**config.mk**
```make
export PLATFORM = ihp-sg13g2
export DESIGN_NAME = ff_fault_monitor
export DESIGN_NICKNAME = d
export VERILOG_FILES = /design/src/rtl/ffmon_pkg.sv /design/src/rtl/ffmon_sat_counter.sv /design/src/rtl/ff_fault_monitor.sv
export SDC_FILE = /design/constraint.sdc
export NUM_CORES = 1
export LEC_CHECK = 0
export BUFFER_PORTS_ARGS = -buffer_cell sg13g2_buf_2
export CAP_MARGIN = 20
export CORE_MARGIN = 20
export CORE_UTILIZATION = 31
export DETAILED_ROUTE_END_ITERATION = 10
export GPL_TIMING_DRIVEN = 0
export SKIP_LAST_GASP = 1
export SYNTH_ARGS = -nofsm -noshare
export SYNTH_HDL_FRONTEND = slang
export SYNTH_SLANG_ARGS = --single-unit
```
**constraint.sdc**
```tcl
create_clock -name clk -period 1.8 [get_ports clk]
set_clock_uncertainty 0.1 [all_clocks]
set_input_delay 0.09 -clock clk [delete_from_list [all_inputs] [get_ports clk]]
set_output_delay 0.09 -clock clk [all_outputs]
set_load 0.05 [all_outputs]
```
**src/rtl/ffmon_pkg.sv**
```systemverilog
// Shared state encoding and default sizes for the flip-flop fault monitor.
package ffmon_pkg;

    typedef enum logic [2:0] {
        S_IDLE    = 3'd0,
        S_CLEAR   = 3'd1,
        S_LOAD    = 3'd2,
        S_SETTLE  = 3'd3,
        S_MONITOR = 3'd4,
        S_REPORT  = 3'd5
    } state_e;

    localparam int SETTLE_CYCLES = 2;

    localparam int N_DEF       = 8;
    localparam int TIMER_W_DEF = 32;
    localparam int CNT_W_DEF   = 16;

endpackage

```
**src/rtl/ffmon_sat_counter.sv**
```systemverilog
// Saturating up-counter with synchronous clear; clear wins over increment.
module ffmon_sat_counter #(
    parameter int W = 16
) (
    input  logic         clk,
    input  logic         reset_n,
    input  logic         clr_i,
    input  logic         inc_i,
    output logic [W-1:0] count_o
);

    logic [W-1:0] cnt_q;
    logic [W-1:0] cnt_d;

    always_comb begin
        cnt_d = cnt_q;
        if (clr_i) begin
            cnt_d = '0;
        end else if (inc_i && (cnt_q != '1)) begin
            cnt_d = cnt_q + 1'b1;
        end
    end

    always_ff @(posedge clk or negedge reset_n) begin
        if (!reset_n) begin
            cnt_q <= '0;
        end else begin
            cnt_q <= cnt_d;
        end
    end

    assign count_o = cnt_q;

endmodule

```
**src/rtl/ff_fault_monitor.sv**
```systemverilog
// Clears, loads and watches the LFI flip-flop target; reports each bit flip as a record.
// Define FFMON_AUTO_RELOAD_EN to re-load and re-arm automatically after each accepted record.
module ff_fault_monitor
    import ffmon_pkg::*;
#(
    parameter int N       = N_DEF,
    parameter int TIMER_W = TIMER_W_DEF,
    parameter int CNT_W   = CNT_W_DEF
) (
    input  logic               clk,
    input  logic               reset_n,
    input  logic               start,
    input  logic               stop,
    input  logic [N-1:0]       pattern,
    output logic               dut_en,
    output logic               dut_reset,
    output logic [N-1:0]       dut_d,
    input  logic [N-1:0]       dut_q,
    output logic               armed,
    output logic               load_err,
    output logic               fault_valid,
    input  logic               fault_ready,
    output logic [N-1:0]       fault_mask,
    output logic [N-1:0]       fault_q,
    output logic [TIMER_W-1:0] fault_time,
    output logic [CNT_W-1:0]   fault_count,
    output logic [2:0]         dbg_state
);

    state_e             state_q, state_d;
    logic [N-1:0]       expected_q, expected_d;
    logic [N-1:0]       q_r;
    logic [TIMER_W-1:0] timer_q, timer_d;
    logic [1:0]         settle_q, settle_d;
    logic               load_err_q, load_err_d;
    logic               fv_q, fv_d;
    logic [N-1:0]       mask_q, mask_d;
    logic [N-1:0]       fq_q, fq_d;
    logic [TIMER_W-1:0] ftime_q, ftime_d;
    logic               stop_pend_q, stop_pend_d;
    logic               cnt_clr;
    logic               cnt_inc;

    // fault_valid/ready handshake: a record is held stable while fault_valid is high and is
    // consumed on the rising edge where fault_ready is sampled high.
    always_comb begin
        state_d     = state_q;
        expected_d  = expected_q;
        timer_d     = timer_q;
        settle_d    = settle_q;
        load_err_d  = load_err_q;
        fv_d        = fv_q;
        mask_d      = mask_q;
        fq_d        = fq_q;
        ftime_d     = ftime_q;
        stop_pend_d = stop_pend_q;
        cnt_clr     = 1'b0;
        cnt_inc     = 1'b0;
        dut_en      = 1'b0;
        dut_reset   = 1'b0;
        dut_d       = '0;
        armed       = 1'b0;

        case (state_q)
            S_IDLE: begin
                if (start) begin
                    expected_d = pattern;
                    load_err_d = 1'b0;
                    cnt_clr    = 1'b1;
                    state_d    = S_CLEAR;
                end
            end
            S_CLEAR: begin
                dut_en    = 1'b1;
                dut_reset = 1'b1;
                state_d   = stop ? S_IDLE : S_LOAD;
            end
            S_LOAD: begin
                dut_en   = 1'b1;
                dut_d    = expected_q;
                settle_d = '0;
                state_d  = stop ? S_IDLE : S_SETTLE;
            end
            S_SETTLE: begin
                dut_d = expected_q;
                if (stop) begin
                    state_d = S_IDLE;
                end else if (settle_q == 2'(SETTLE_CYCLES - 1)) begin
                    if (q_r != expected_q) begin
                        load_err_d = 1'b1;
                        state_d    = S_IDLE;
                    end else begin
                        timer_d = '0;
                        state_d = S_MONITOR;
                    end
                end else begin
                    settle_d = settle_q + 1'b1;
                end
            end
            S_MONITOR: begin
                armed   = 1'b1;
                timer_d = timer_q + 1'b1;
                if (stop) begin
                    state_d = S_IDLE;
                end else if (q_r != expected_q) begin
                    mask_d      = q_r ^ expected_q;
                    fq_d        = q_r;
                    ftime_d     = timer_q;
                    fv_d        = 1'b1;
                    stop_pend_d = 1'b0;
                    state_d     = S_REPORT;
                end
            end
            S_REPORT: begin
                // A stop seen while the record is pending only takes effect after acceptance.
                if (stop) begin
                    stop_pend_d = 1'b1;
                end
                if (fault_ready) begin
                    fv_d    = 1'b0;
                    cnt_inc = 1'b1;
`ifdef FFMON_AUTO_RELOAD_EN
                    state_d = (stop || stop_pend_q) ? S_IDLE : S_LOAD;
`else
                    state_d = S_IDLE;
`endif
                end
            end
            default: begin
                state_d = S_IDLE;
            end
        endcase
    end

    always_ff @(posedge clk or negedge reset_n) begin
        if (!reset_n) begin
            state_q     <= S_IDLE;
            expected_q  <= '0;
            q_r         <= '0;
            timer_q     <= '0;
            settle_q    <= '0;
            load_err_q  <= 1'b0;
            fv_q        <= 1'b0;
            mask_q      <= '0;
            fq_q        <= '0;
            ftime_q     <= '0;
            stop_pend_q <= 1'b0;
        end else begin
            state_q     <= state_d;
            expected_q  <= expected_d;
            q_r         <= dut_q;
            timer_q     <= timer_d;
            settle_q    <= settle_d;
            load_err_q  <= load_err_d;
            fv_q        <= fv_d;
            mask_q      <= mask_d;
            fq_q        <= fq_d;
            ftime_q     <= ftime_d;
            stop_pend_q <= stop_pend_d;
        end
    end

    ffmon_sat_counter #(.W(CNT_W)) u_fault_cnt (
        .clk     (clk),
        .reset_n (reset_n),
        .clr_i   (cnt_clr),
        .inc_i   (cnt_inc),
        .count_o (fault_count)
    );

    assign load_err    = load_err_q;
    assign fault_valid = fv_q;
    assign fault_mask  = mask_q;
    assign fault_q     = fq_q;
    assign fault_time  = ftime_q;
    assign dbg_state   = state_q;

endmodule

```
**ihp-sg13g2_excerpts/config.mk**
```make
# Some lines of ihp-sg13g2/config.mk
# A value set with ?= is a default, which the design's own settings replace.
export DONT_USE_CELLS += \
sg13g2_lgcp_1 \
sg13g2_sighold \
sg13g2_slgcp_1 \
sg13g2_dfrbp_2
export IO_PLACER_V ?= Metal2
export IO_PLACER_H ?= Metal3
export CORE_MARGIN ?= 17.5
export PLACE_DENSITY ?= 0.65
export MIN_ROUTING_LAYER    ?= Metal2
export MAX_ROUTING_LAYER    ?= Metal5
```
**ihp-sg13g2_excerpts/tech.lef**
```lef
# Some lines of ihp-sg13g2/lef/sg13g2_tech.lef
LAYER Metal2
  TYPE ROUTING ;
  DIRECTION VERTICAL ;
  PITCH 0.48 ;
  WIDTH 0.20 ;
END Metal2
LAYER Metal3
  TYPE ROUTING ;
  DIRECTION HORIZONTAL ;
  PITCH 0.42 ;
  WIDTH 0.20 ;
END Metal3
LAYER Metal4
  TYPE ROUTING ;
  DIRECTION VERTICAL ;
  PITCH 0.48 ;
  WIDTH 0.20 ;
END Metal4
LAYER Metal5
  TYPE ROUTING ;
  DIRECTION HORIZONTAL ;
  PITCH 0.42 ;
  WIDTH 0.20 ;
END Metal5
# Some lines of ihp-sg13g2/lef/sg13g2_stdcell.lef
SITE CoreSite
  CLASS CORE ;
  SIZE 0.48 BY 3.78 ;
END CoreSite
```
**ihp-sg13g2_excerpts/setRC.tcl**
```tcl
# Some lines of ihp-sg13g2/setRC.tcl
# kohm/um and pF/um, for estimates until the routed wires are extracted.
set_layer_rc -layer Metal2 -resistance 2.53519E-03 -capacitance 1.69121E-04
set_layer_rc -layer Metal3 -resistance 1.54329E-03 -capacitance 1.82832E-04
set_layer_rc -layer Metal4 -resistance 6.31424E-04 -capacitance 1.66454E-04
set_layer_rc -layer Metal5 -resistance 6.84051E-04 -capacitance 8.57431E-05
set_wire_rc -signal -resistance 2.07259E-03 -capacitance 1.73072E-04
set_wire_rc -clock -resistance 2.48603E-03 -capacitance 1.44812E-04
```
**ihp-sg13g2_excerpts/cells.lib**
```liberty
/* An excerpt, not the whole library; the values are those that the flow read. It holds, for a
   selection of cell families, the type with the most total area after synthesis (run 1). It also
   covers part of the worst setup path after synthesis (run 1). Some of that path's arcs have their
   delay table, with only the index points near the path's slews and loads. Other cells, attributes
   and tables are omitted. */
/* ihp-sg13g2/lib/sg13g2_stdcell_typ_1p20V_25C.lib */
library (sg13g2_stdcell_typ_1p20V_25C) {
  delay_model : table_lookup;
  capacitive_load_unit (1,pf);
  leakage_power_unit : "1pW";
  time_unit : "1ns";
  voltage_unit : "1V";
  nom_temperature : 25;
  nom_voltage : 1.2;
  operating_conditions (sg13g2_stdcell_typ_1p20V_25C) {
    process : 1;
    temperature : 25;
    voltage : 1.2;
  }
  lu_table_template (TIMING_DELAY_7x7ds1) {
    variable_1 : input_net_transition;
    variable_2 : total_output_net_capacitance;
  }
  cell (sg13g2_a21oi_1) {
    area : 9.072;
    cell_leakage_power : 114.477;
    pin (Y) {
      direction : "output";
      function : "!((A1*A2)+B1)";
    }
    pin (A1) {
      direction : "input";
      capacitance : 0.00301392;
      rise_capacitance : 0.00298592;
      fall_capacitance : 0.00304192;
    }
    pin (A2) {
      direction : "input";
      capacitance : 0.00304949;
      rise_capacitance : 0.00309582;
      fall_capacitance : 0.00300316;
    }
    pin (B1) {
      direction : "input";
      capacitance : 0.00287829;
      rise_capacitance : 0.0029488;
      fall_capacitance : 0.00280779;
    }
  }
  cell (sg13g2_and2_1) {
    area : 9.072;
    cell_leakage_power : 137.61;
    pin (X) {
      direction : "output";
      function : "(A*B)";
      timing () {
        related_pin : "B";
        timing_sense : positive_unate;
        timing_type : combinational;
        cell_fall (TIMING_DELAY_7x7ds1) {
          index_1 ("0.0186, 0.0966, 0.174");
          index_2 ("0.001, 0.0234");
          values ( \
            "0.0614448, 0.117965", \
            "0.0973659, 0.155017", \
            "0.120862, 0.179861" \
          );
        }
      }
    }
    pin (A) {
      direction : "input";
      capacitance : 0.00254256;
      rise_capacitance : 0.00254437;
      fall_capacitance : 0.00254074;
    }
    pin (B) {
      direction : "input";
      capacitance : 0.00253612;
      rise_capacitance : 0.0025895;
      fall_capacitance : 0.00248274;
    }
  }
  cell (sg13g2_buf_4) {
    area : 14.5152;
    pin (X) {
      direction : "output";
      function : "A";
      timing () {
        related_pin : "A";
        timing_sense : positive_unate;
        timing_type : combinational;
        cell_rise (TIMING_DELAY_7x7ds1) {
          index_1 ("0.174, 0.3294");
          index_2 ("0.001, 0.0936, 0.156");
          values ( \
            "0.142069, 0.221334, 0.264958", \
            "0.186016, 0.270647, 0.313167" \
          );
        }
      }
    }
    pin (A) {
      direction : "input";
      capacitance : 0.00370215;
      rise_capacitance : 0.0038592;
      fall_capacitance : 0.00354511;
    }
  }
  cell (sg13g2_dfrbpq_1) {
    area : 48.9888;
    cell_leakage_power : 510.516;
    pin (Q) {
      direction : "output";
      function : "IQ";
    }
    pin (CLK) {
      direction : "input";
      capacitance : 0.00276968;
      rise_capacitance : 0.00296935;
      fall_capacitance : 0.00253673;
    }
    pin (D) {
      direction : "input";
      capacitance : 0.00141962;
      rise_capacitance : 0.00140953;
      fall_capacitance : 0.00142972;
    }
    pin (RESET_B) {
      direction : "input";
      capacitance : 0.00508666;
      rise_capacitance : 0.00509659;
      fall_capacitance : 0.00507838;
    }
    ff (IQ,IQN) {
      clear : "RESET_B'";
      clocked_on : "CLK";
      next_state : "D";
    }
  }
  cell (sg13g2_mux2_1) {
    area : 18.144;
    cell_leakage_power : 246.339;
    pin (X) {
      direction : "output";
      function : "(!S*A0)+(S*A1)";
      timing () {
        related_pin : "A1";
        timing_sense : positive_unate;
        timing_type : combinational;
        cell_fall (TIMING_DELAY_7x7ds1) {
          index_1 ("0.0186, 0.0966, 0.174");
          index_2 ("0.001, 0.0234, 0.039");
          values ( \
            "0.0969935, 0.171768, 0.209285", \
            "0.128675, 0.204437, 0.242149", \
            "0.152699, 0.230586, 0.268573" \
          );
        }
      }
    }
    pin (A0) {
      direction : "input";
      capacitance : 0.00278055;
      rise_capacitance : 0.00282301;
      fall_capacitance : 0.00273808;
    }
    pin (A1) {
      direction : "input";
      capacitance : 0.00288461;
      rise_capacitance : 0.0029269;
      fall_capacitance : 0.00284232;
    }
    pin (S) {
      direction : "input";
      capacitance : 0.00505031;
      rise_capacitance : 0.00509659;
      fall_capacitance : 0.00500403;
    }
  }
  cell (sg13g2_nor2_1) {
    area : 7.2576;
    cell_leakage_power : 82.9235;
    pin (Y) {
      direction : "output";
      function : "!(A+B)";
    }
    pin (A) {
      direction : "input";
      capacitance : 0.00304068;
      rise_capacitance : 0.00301218;
      fall_capacitance : 0.00306918;
    }
    pin (B) {
      direction : "input";
      capacitance : 0.00291906;
      rise_capacitance : 0.00299277;
      fall_capacitance : 0.00284534;
    }
  }
  cell (sg13g2_or4_1) {
    area : 14.5152;
    pin (X) {
      direction : "output";
      function : "(A+B+C+D)";
      timing () {
        related_pin : "C";
        timing_sense : positive_unate;
        timing_type : combinational;
        cell_fall (TIMING_DELAY_7x7ds1) {
          index_1 ("0.0186, 0.0966");
          index_2 ("0.001, 0.0234");
          values ( \
            "0.166238, 0.252877", \
            "0.191865, 0.279143" \
          );
        }
      }
    }
    pin (A) {
      direction : "input";
      capacitance : 0.00258785;
      rise_capacitance : 0.00260102;
      fall_capacitance : 0.00257468;
    }
    pin (B) {
      direction : "input";
      capacitance : 0.00249715;
      rise_capacitance : 0.00253225;
      fall_capacitance : 0.00246206;
    }
    pin (C) {
      direction : "input";
      capacitance : 0.00246439;
      rise_capacitance : 0.00251537;
      fall_capacitance : 0.00241342;
    }
    pin (D) {
      direction : "input";
      capacitance : 0.00238229;
      rise_capacitance : 0.00248657;
      fall_capacitance : 0.00227801;
    }
  }
}
```
The excerpt's cells in the synthesized netlist (run 1)
- instances and area (cell type ; number ; area (µm²)):
    dfrbpq_1 ; 119 ; 5829.7
    mux2_1 ; 59 ; 1070.5
    a21oi_1 ; 48 ; 435.5
    nor2_1 ; 42 ; 304.8
    and2_1 ; 29 ; 263.1
    buf_4 ; 13 ; 188.7
    or4_1 ; 4 ; 58.1
    other types (25) ; 243 ; 2407.4
    total ; 557 ; 10557.7

Cell delays on the worst setup path before layout (run 1)
OpenSTA, ideal clock, no wires.
- kind: reg2reg
- clock arrival at the launching flip-flop: 0.0000 ns
- arc by arc (cell type ; pins ; edge in and out ; input transition (ns) ; load (pF) ; arc delay (ns)):
    dfrbpq_1 ; CLK->Q ; rise->rise ; 0.0000 ; 0.0539 ; 0.2972
    buf_4 ; A->X ; rise->rise ; 0.2252 ; 0.0351 ; 0.1864
    nand2_1 ; B->Y ; rise->fall ; 0.0594 ; 0.0084 ; 0.0810
    or4_1 ; C->X ; fall->fall ; 0.0647 ; 0.0050 ; 0.1970
    or4_1 ; D->X ; fall->fall ; 0.0486 ; 0.0022 ; 0.1554
    buf_1 ; A->X ; fall->fall ; 0.0402 ; 0.0138 ; 0.0937
    buf_4 ; A->X ; fall->fall ; 0.0523 ; 0.0279 ; 0.0974
    and2_1 ; B->X ; fall->fall ; 0.0369 ; 0.0028 ; 0.0745
    mux2_1 ; A1->X ; fall->fall ; 0.0212 ; 0.0014 ; 0.0995
- arrival time: 1.2820 ns
- required time: 1.5784 ns
- slack: 0.2964 ns

==> results of run 1 <==
## routing by layer
metal   up-vias  routed length (um)  track usage
Metal1     2496                   -            -
Metal4        0                 261     0.000779
Metal3       59               10900        0.102
Metal5        -                   0            0
Metal2     2193               11900        0.148
## cell type report
class                      count  area [um2]  share of cell area
sequential                   119        5830               0.424
buffer                        41         481              0.0350
multi-input combinational    374        4140               0.301
clock buffer                  49        1500               0.109
timing repair buffer         169        1630               0.118
inverter                      23         127             0.00923
clock inverter                 9        49.0             0.00356
## power by group through the flow
stage	Combinational, mW	Sequential, mW	Clock [mW]
floorplan	0.618	3.98	0
global placement	0.960	3.95	0
detailed placement	0.995	3.94	0
CTS	1.05	3.92	3.73
global route	1.17	3.93	3.86
finish	1.07	3.92	3.69
## worst paths after layout
kind | end | start | cells after the start | slack, ns
min | u_fault_cnt.count_o[3]$_DFFE_PN0P_ | start | 5 | 0.02
max reg2reg | timer_q[10]$_DFFE_PN0P_ | dbg_state[1]$_DFFE_PN0P_ | 10 | 0.11
max in group asynchronous | fault_time[24]$_DFFE_PN0P_ | reset_n | 5 | 0.57
max | timer_q[10]$_DFFE_PN0P_ | dbg_state[1]$_DFFE_PN0P_ | 10 | 0.11
min reg2reg | settle_q[0]$_DFFE_PN0P_ | settle_q[0]$_DFFE_PN0P_ | 2 | 0.19
min in group asynchronous | q_r[0]$_DFF_PN0_ | reset_n | 3 | 0.33
## registers in the layout (all words and copies together), names as in the netlist, 2 cells and up
signal and count:
dbg_state 3, expected_q 8, fault_mask 8, fault_q 8, fault_time 32, q_r 8, settle_q 2, timer_q 32
u_fault_cnt.count_o 16
## cell usage in the layout, fill, tap and decap left out, types with 12 or more instances in the layout
master,instances
dfrbpq_1,119
nand4_1,14
buf_8,37
and2_1,29
o21ai_1,28
nor3_1,15
mux2_1,59
buf_1,48
buf_4,17
buf_16,16
nand2_1,33
inv_1,31
nor2_1,42
xnor2_1,12
a21oi_1,47
buf_2,122
dlygate4sd3_1,19
nand3_1,23
## worst max-delay path, stage by stage (launching register included)
cell and delay (ns):
dfrbpq_1 0.18, buf_4 0.09, buf_2 0.11, nand2_1 0.12, or4_1 0.23, or4_1 0.17
buf_1 0.13, buf_4 0.11, buf_2 0.13, and2_1 0.10, mux2_1 0.10
## per-stage QoR
stage          utilization  power (mW)  std cells  hold WS, ns
5_1_grt              0.411        8.96        784       0.0336
3_5_place_dp         0.351        4.94        695       0.0811
4_1_cts              0.408        8.69        776       0.0119
2_1_floorplan            -        4.60        557       0.0222
3_3_place_gp         0.343        4.91        656       0.0816
6_report             0.411        8.68        784       0.0165
## kinds of logic (layout without fill, tap and decap cells)
kind of cell,count (synthesis),after routing,share of synthesized area
AOI/OAI and AO/OA,88,88,0.0785
xor gates and xnor gates,12,12,0.0165
buffers and inverters,64,291,0.0572
DFF,119,119,0.552
muxes,60,60,0.103
and+or+nand+nor,214,214,0.192
## what timing repair did
| item | in CTS | in global routing |
|---|---|---|
| endpoints found under the hold margin | 26 | 0 |
| cloned | 0 | 0 |
| pin swaps | 1 | 5 |
| endpoints found under the setup margin | 33 | 50 |
| setup buffers | 4 | 8 |
| resized for setup | 7 | 10 |
| hold buffers | 19 | 0 |
==> impl_results.md, run 1 <==
* Combinational Power Share at 0.124
* Placed Area at 11700 um2
* Unique masters post-synth at 32
* Vias in the first global route at just over 5000
* CTS clk-pin slew, worst paths at approximately 0.02 ns
* Antenna violations before repair at 0
* Final-stage net count at between 700 and 800
* Area grow syn2layout at 30.3%
* Total track usage at 0.0614
* # Taps at 0
* Average size of a mapped cell at between 15 and 20 um2
* Leakage at roughly 1300 nW
* Die Span Y at ~220 um
* # fillers at 2009
* CTS tree: done
* Pwr dens at approximately 630 nW/um2
* Ys Warns at 1
* Post-synth top flop: dfrbpq_1
* Core area at around 33000 um2
* Synth cell count leaders: dfrbpq_1, mux2_1, a21oi_1
* H-tree depth at 5
* Slew at the pin closest to its max-slew limit at 0.387 ns
* Relative slew slack at 0.846
* Width of the die at 225 um
* Dpl hpwl at about 17 mm
* Num ports at about 100
* Tmin final at ~1.7 ns
* Count of pins over their slew limit at 0
* CP required at around 2.0 ns
* First-pass GRT wire length at ~35 mm
* Clk pwr share at 0.425
* Share of layout cells above drive strength 1 at 0.259
* Top cell type's share of synthesized area at 0.552
* Ant. Diodes at 0
* Worst Setup Path Type: flop to flop
* Top cells by area, synth: dfrbpq_1, mux2_1, a21oi_1
* Number of antenna-violating nets in the routed design at 0
* Final worst setup slack at 0.109 ns
* Violated checks: max-fanout violations
* Vias per inst at around 6
* Part of the power in registers at 0.451
* Setup violators final at 0
* Die footprint at 50400 um2
* DRC errors left at 0
* Status: complete, but fails checks
* Seq/Total Area, Yosys at 0.552
* Switch Pwr at roughly 1.8 mW
* Root buf cell: buf_8
* Num CTS Buffers at 49
* Switching part of the total at 0.209
* Arrival @ worst endpoint at about 1.8 ns
* Pint at ~6.9 mW
* Port Buffer Count at 99
* Via count at 4748
* Top-count cell post-synth: dfrbpq_1
* Largest area contributor in the netlist: dfrbpq_1
* Clock Sinks at approximately 120
* Total wire length at between 20 and 25 mm
* CP endpoint kind: flop
* Post-synthesis cell area at roughly 11000 um2
* Clock Path Buffers at 3
* Clock latency reported for the late side of the worst-skew pair at ~0.37 ns
* Crit Path Max Fanout at 8
* Final Cell Area at around 14000 um2
* Mapped Cells at 557
* Synthesis-stage register bit count at between 100 and 150
* CP Launch Type: flop
* RePlAce Congestion at ~0.53
* First-pass iteration count of the detailed router at 4
* Starting Density at 0.316
* TNS Setup at 0 ns
* Starting DRT DRC Count at roughly 160
* Fin. Hold Viols at 0
* Final Cycle Share at 0.939
* GR Overflow Total at 0
* Cell Rows at 48
* Synth Net Count at ~580
* Largest net degree at the start of global routing at 17
* DR WL/cell at about 30 um
* Max IR drop VDD at ~9.7 mV
* DP Worst Slack at -0.287 ns
* MaxCap Viol Count at 0
* Hold WC Path Type: primary input to flop
* Fmax at 591 MHz
* Max-fanout violation count at 1
Power figures use the tool's default switching activity.
==> run 2, diff against run 1 <==
--- a/config.mk
+++ b/config.mk
@@ -7,6 +7,7 @@
 export LEC_CHECK = 0
 export BUFFER_PORTS_ARGS = -buffer_cell sg13g2_buf_2
 export CAP_MARGIN = 20
+export CORE_ASPECT_RATIO = 0.6
 export CORE_MARGIN = 20
 export CORE_UTILIZATION = 31
 export DETAILED_ROUTE_END_ITERATION = 10
==> run 2 against run 1 <==
Effect of this change: the flow still finishes with violations (max-fanout violations); register-to-register slack lost 0.03 ns; hold slack gained 0.070 ns; global-route usage grew 0.26 points; die area grew 0.96%; power grew 0.46%; wire length grew 6.8%; core utilization grew 0.26 points; design area grew 0.20%; critical path depth shrank 1; fmax shrank 1.7%; cell count shrank 0.26%.
==> impl_results.md, run 2 (same netlist as run 1, synthesis figures left out) <==
* Status: complete, but fails checks
* Violated checks: max-fanout violations
* MaxCap Viol Count at 0 (unchanged)
* CP Launch Type: flop
* Storage element area at 5830 um2 (unchanged)
* Total wire length at 24.6 mm (+6.8%)
* Vias per inst at 6.07 (+0.26%)
* Antenna violations before repair at 0 (unchanged)
* First-pass GRT wire length at 36.9 mm (+4.7%)
* Hold WC Path Type: primary input to flop
* Core area at 33300 um2 (-0.43%)
* Multi-input gate area at 4130 um2 (-0.18%)
* Fin. Hold Viols at 0 (unchanged)
* Clock Sinks at 119 (unchanged)
* CP endpoint kind: flop
* Max-fanout violation count at 1 (unchanged)
* Width of the die at 278 um (+24%)
* Relative slew slack at 0.824 (-0.0219)
* Cell Rows at 37 (-23%)
* CP peak stage delay at 0.27 ns (+0.04 ns)
* Starting DRT DRC Count at 237 (+53%)
* RSZ-0062 raised after global routing: yes
* Pwr dens at 633 nW/um2 (+0.26%)
* Final Cycle Share at 0.956 (+0.0164)
* Top Family by Delay on Critical Path: simple AND/OR/NAND/NOR gates
* DR WL/cell at 31.5 um (+7.1%)
* Crit Path Max Fanout at 8 (unchanged)
* Non-Filler Instances at 782 (-0.26%)
* Worst path cell trace: buf_4, buf_2, nand2_2, or4_1, or4_1, buf_4, buf_2, and3_1, nand3b_1
* Share of layout cells above drive strength 1 at 0.261 (+0.00194)
* Part of the power in registers at 0.449 (-0.002)
* TNS Setup at 0 ns (unchanged)
* DRC errors left at 0 (unchanged)
* Switching part of the total at 0.213 (+0.00383)
* Largest net degree at the start of global routing at 17 (unchanged)
* Clock Path Buffers at 3 (unchanged)
* CP required at 1.93 ns (-0.02 ns)
* RePlAce Congestion at 0.500 (-6.2%)
* Arrival @ worst endpoint at 1.85 ns (about the same)
* Via count at 4748 (unchanged)
* Ant. Diodes at 0 (unchanged)
* Root buf cell: buf_8
* Die footprint at 50900 um2 (+0.96%)
* Buffer and inverter count on the worst path at 4 (-1)
* Clk pwr share at 0.427 (+0.002)
* Vias in the first global route at 5159 (+2.6%)
* Overall power at 8.72 mW (+0.46%)
* Commonest non-fill, non-tap cell in the layout: dfrbpq_1
* Switch Pwr at 1.86 mW (+2.3%)
* First-pass iteration count of the detailed router at 4 (unchanged)
* Placed Cells at 695 (unchanged)
* Leakage at 1320 nW (-1.2%)
* Tmin final at 1.72 ns (+0.0295 ns)
* Num CTS Buffers at 49 (unchanged)
* Port Buffer Count at 99 (unchanged)
* Total track usage at 0.0639 (+0.00256)
* Count of pins over their slew limit at 0 (unchanged)
* Starting Density at 0.317 (+0.00138)
* Slew at the pin closest to its max-slew limit at 0.442 ns (+0.0548 ns)
* H-tree depth at 5 (unchanged)
* Commonest non-fill, non-tap cells in the layout: dfrbpq_1, buf_2, mux2_1
* Pint at 6.86 mW (about the same)
* # fillers at 2026 (+0.85%)
* Slowest stage cell, crit path: or4_1
* Number of antenna-violating nets in the routed design at 0 (unchanged)
* # Taps at 0 (unchanged)
* Setup violators final at 0 (unchanged)
* Dpl hpwl at 18.8 mm (+9.3%)
* Num ports at 101 (unchanged)
* Final-stage net count at 796 (-0.25%)
* Area grow syn2layout at 30.6%
* Fmax at 581 MHz (-1.7%)
* Worst Setup Path Type: flop to flop
* Die Span Y at 183 um (-19%)
* Clock latency reported for the late side of the worst-skew pair at 0.37 ns (about the same)
* GR Overflow Total at 0 (unchanged)
* CTS clk-pin slew, worst paths at 0.02 ns (about the same)
* Max IR drop VDD at 23.4 mV (+140%)
* CTS tree: done
* Combinational Power Share at 0.124 (about the same)
-- run 2: what timing repair did --
action	CTS	global route
pin swaps	2	5
hold endpoints to repair	28	0
setup buffers	4	6
gates resized for setup	11	14
endpoints found under the setup margin	36	47
hold buffers	20	0
-- run 2: routing by layer --
metal,share of wire,wire (um),track usage
Metal2,0.48,11800,0.136
Metal5,0,0,0
Metal4,0.0055,135,0
Metal3,0.52,12700,0.121
-- run 2: layout make-up --
type,count,area share
Clock inverter,9,0.00355
Inverter,23,0.00921
Multi-Input combinational cell,374,0.300
Timing Repair Buffer,168,0.121
Buffer,40,0.0342
Clock buffer,49,0.109
Sequential cell,119,0.423
-- run 2: path summary, 6_finish.rpt --
check | endpoint | cells past startpoint | slack, ns | start
min reg2reg | settle_q[0]$_DFFE_PN0P_ | 2 | 0.20 | settle_q[0]$_DFFE_PN0P_
max | timer_q[30]$_DFFE_PN0P_ | 9 | 0.08 | dbg_state[0]$_DFFE_PN0P_
min in group asynchronous | timer_q[25]$_DFFE_PN0P_ | 3 | 0.35 | reset_n
min | q_r[3]$_DFF_PN0_ | 2 | 0.09 | dut_q[3]
max in group asynchronous | dbg_state[2]$_DFFE_PN0P_ | 6 | 0.35 | reset_n
max reg2reg | timer_q[30]$_DFFE_PN0P_ | 9 | 0.08 | dbg_state[0]$_DFFE_PN0P_
-- run 2: power groups by stage --
stage / clock [mW] / sequential [mW] / combinational [mW]
after floorplan: 0 / 3.98 / 0.618
after CTS: 3.74 / 3.92 / 1.07
after global routing: 3.89 / 3.94 / 1.17
after global placement: 0 / 3.95 / 0.978
after detailed placement: 0 / 3.94 / 1.02
final: 3.72 / 3.92 / 1.08
-- run 2: metrics by stage --
| stage | hold slack (ns) | instance area, um2 | setup WS [ns] | util |
|---|---|---|---|---|
| after global routing | 0.0641 | 13800 | -0.000330 | 0.414 |
| final | 0.0869 | 13800 | 0.0797 | 0.414 |
| after global placement | 0.0808 | 11500 | -0.183 | 0.344 |
| after detailed placement | 0.0813 | 11700 | -0.252 | 0.353 |
| after CTS | 0.0618 | 13700 | -0.0742 | 0.411 |
| after floorplan | 0.0222 | 10600 | 0.296 | - |
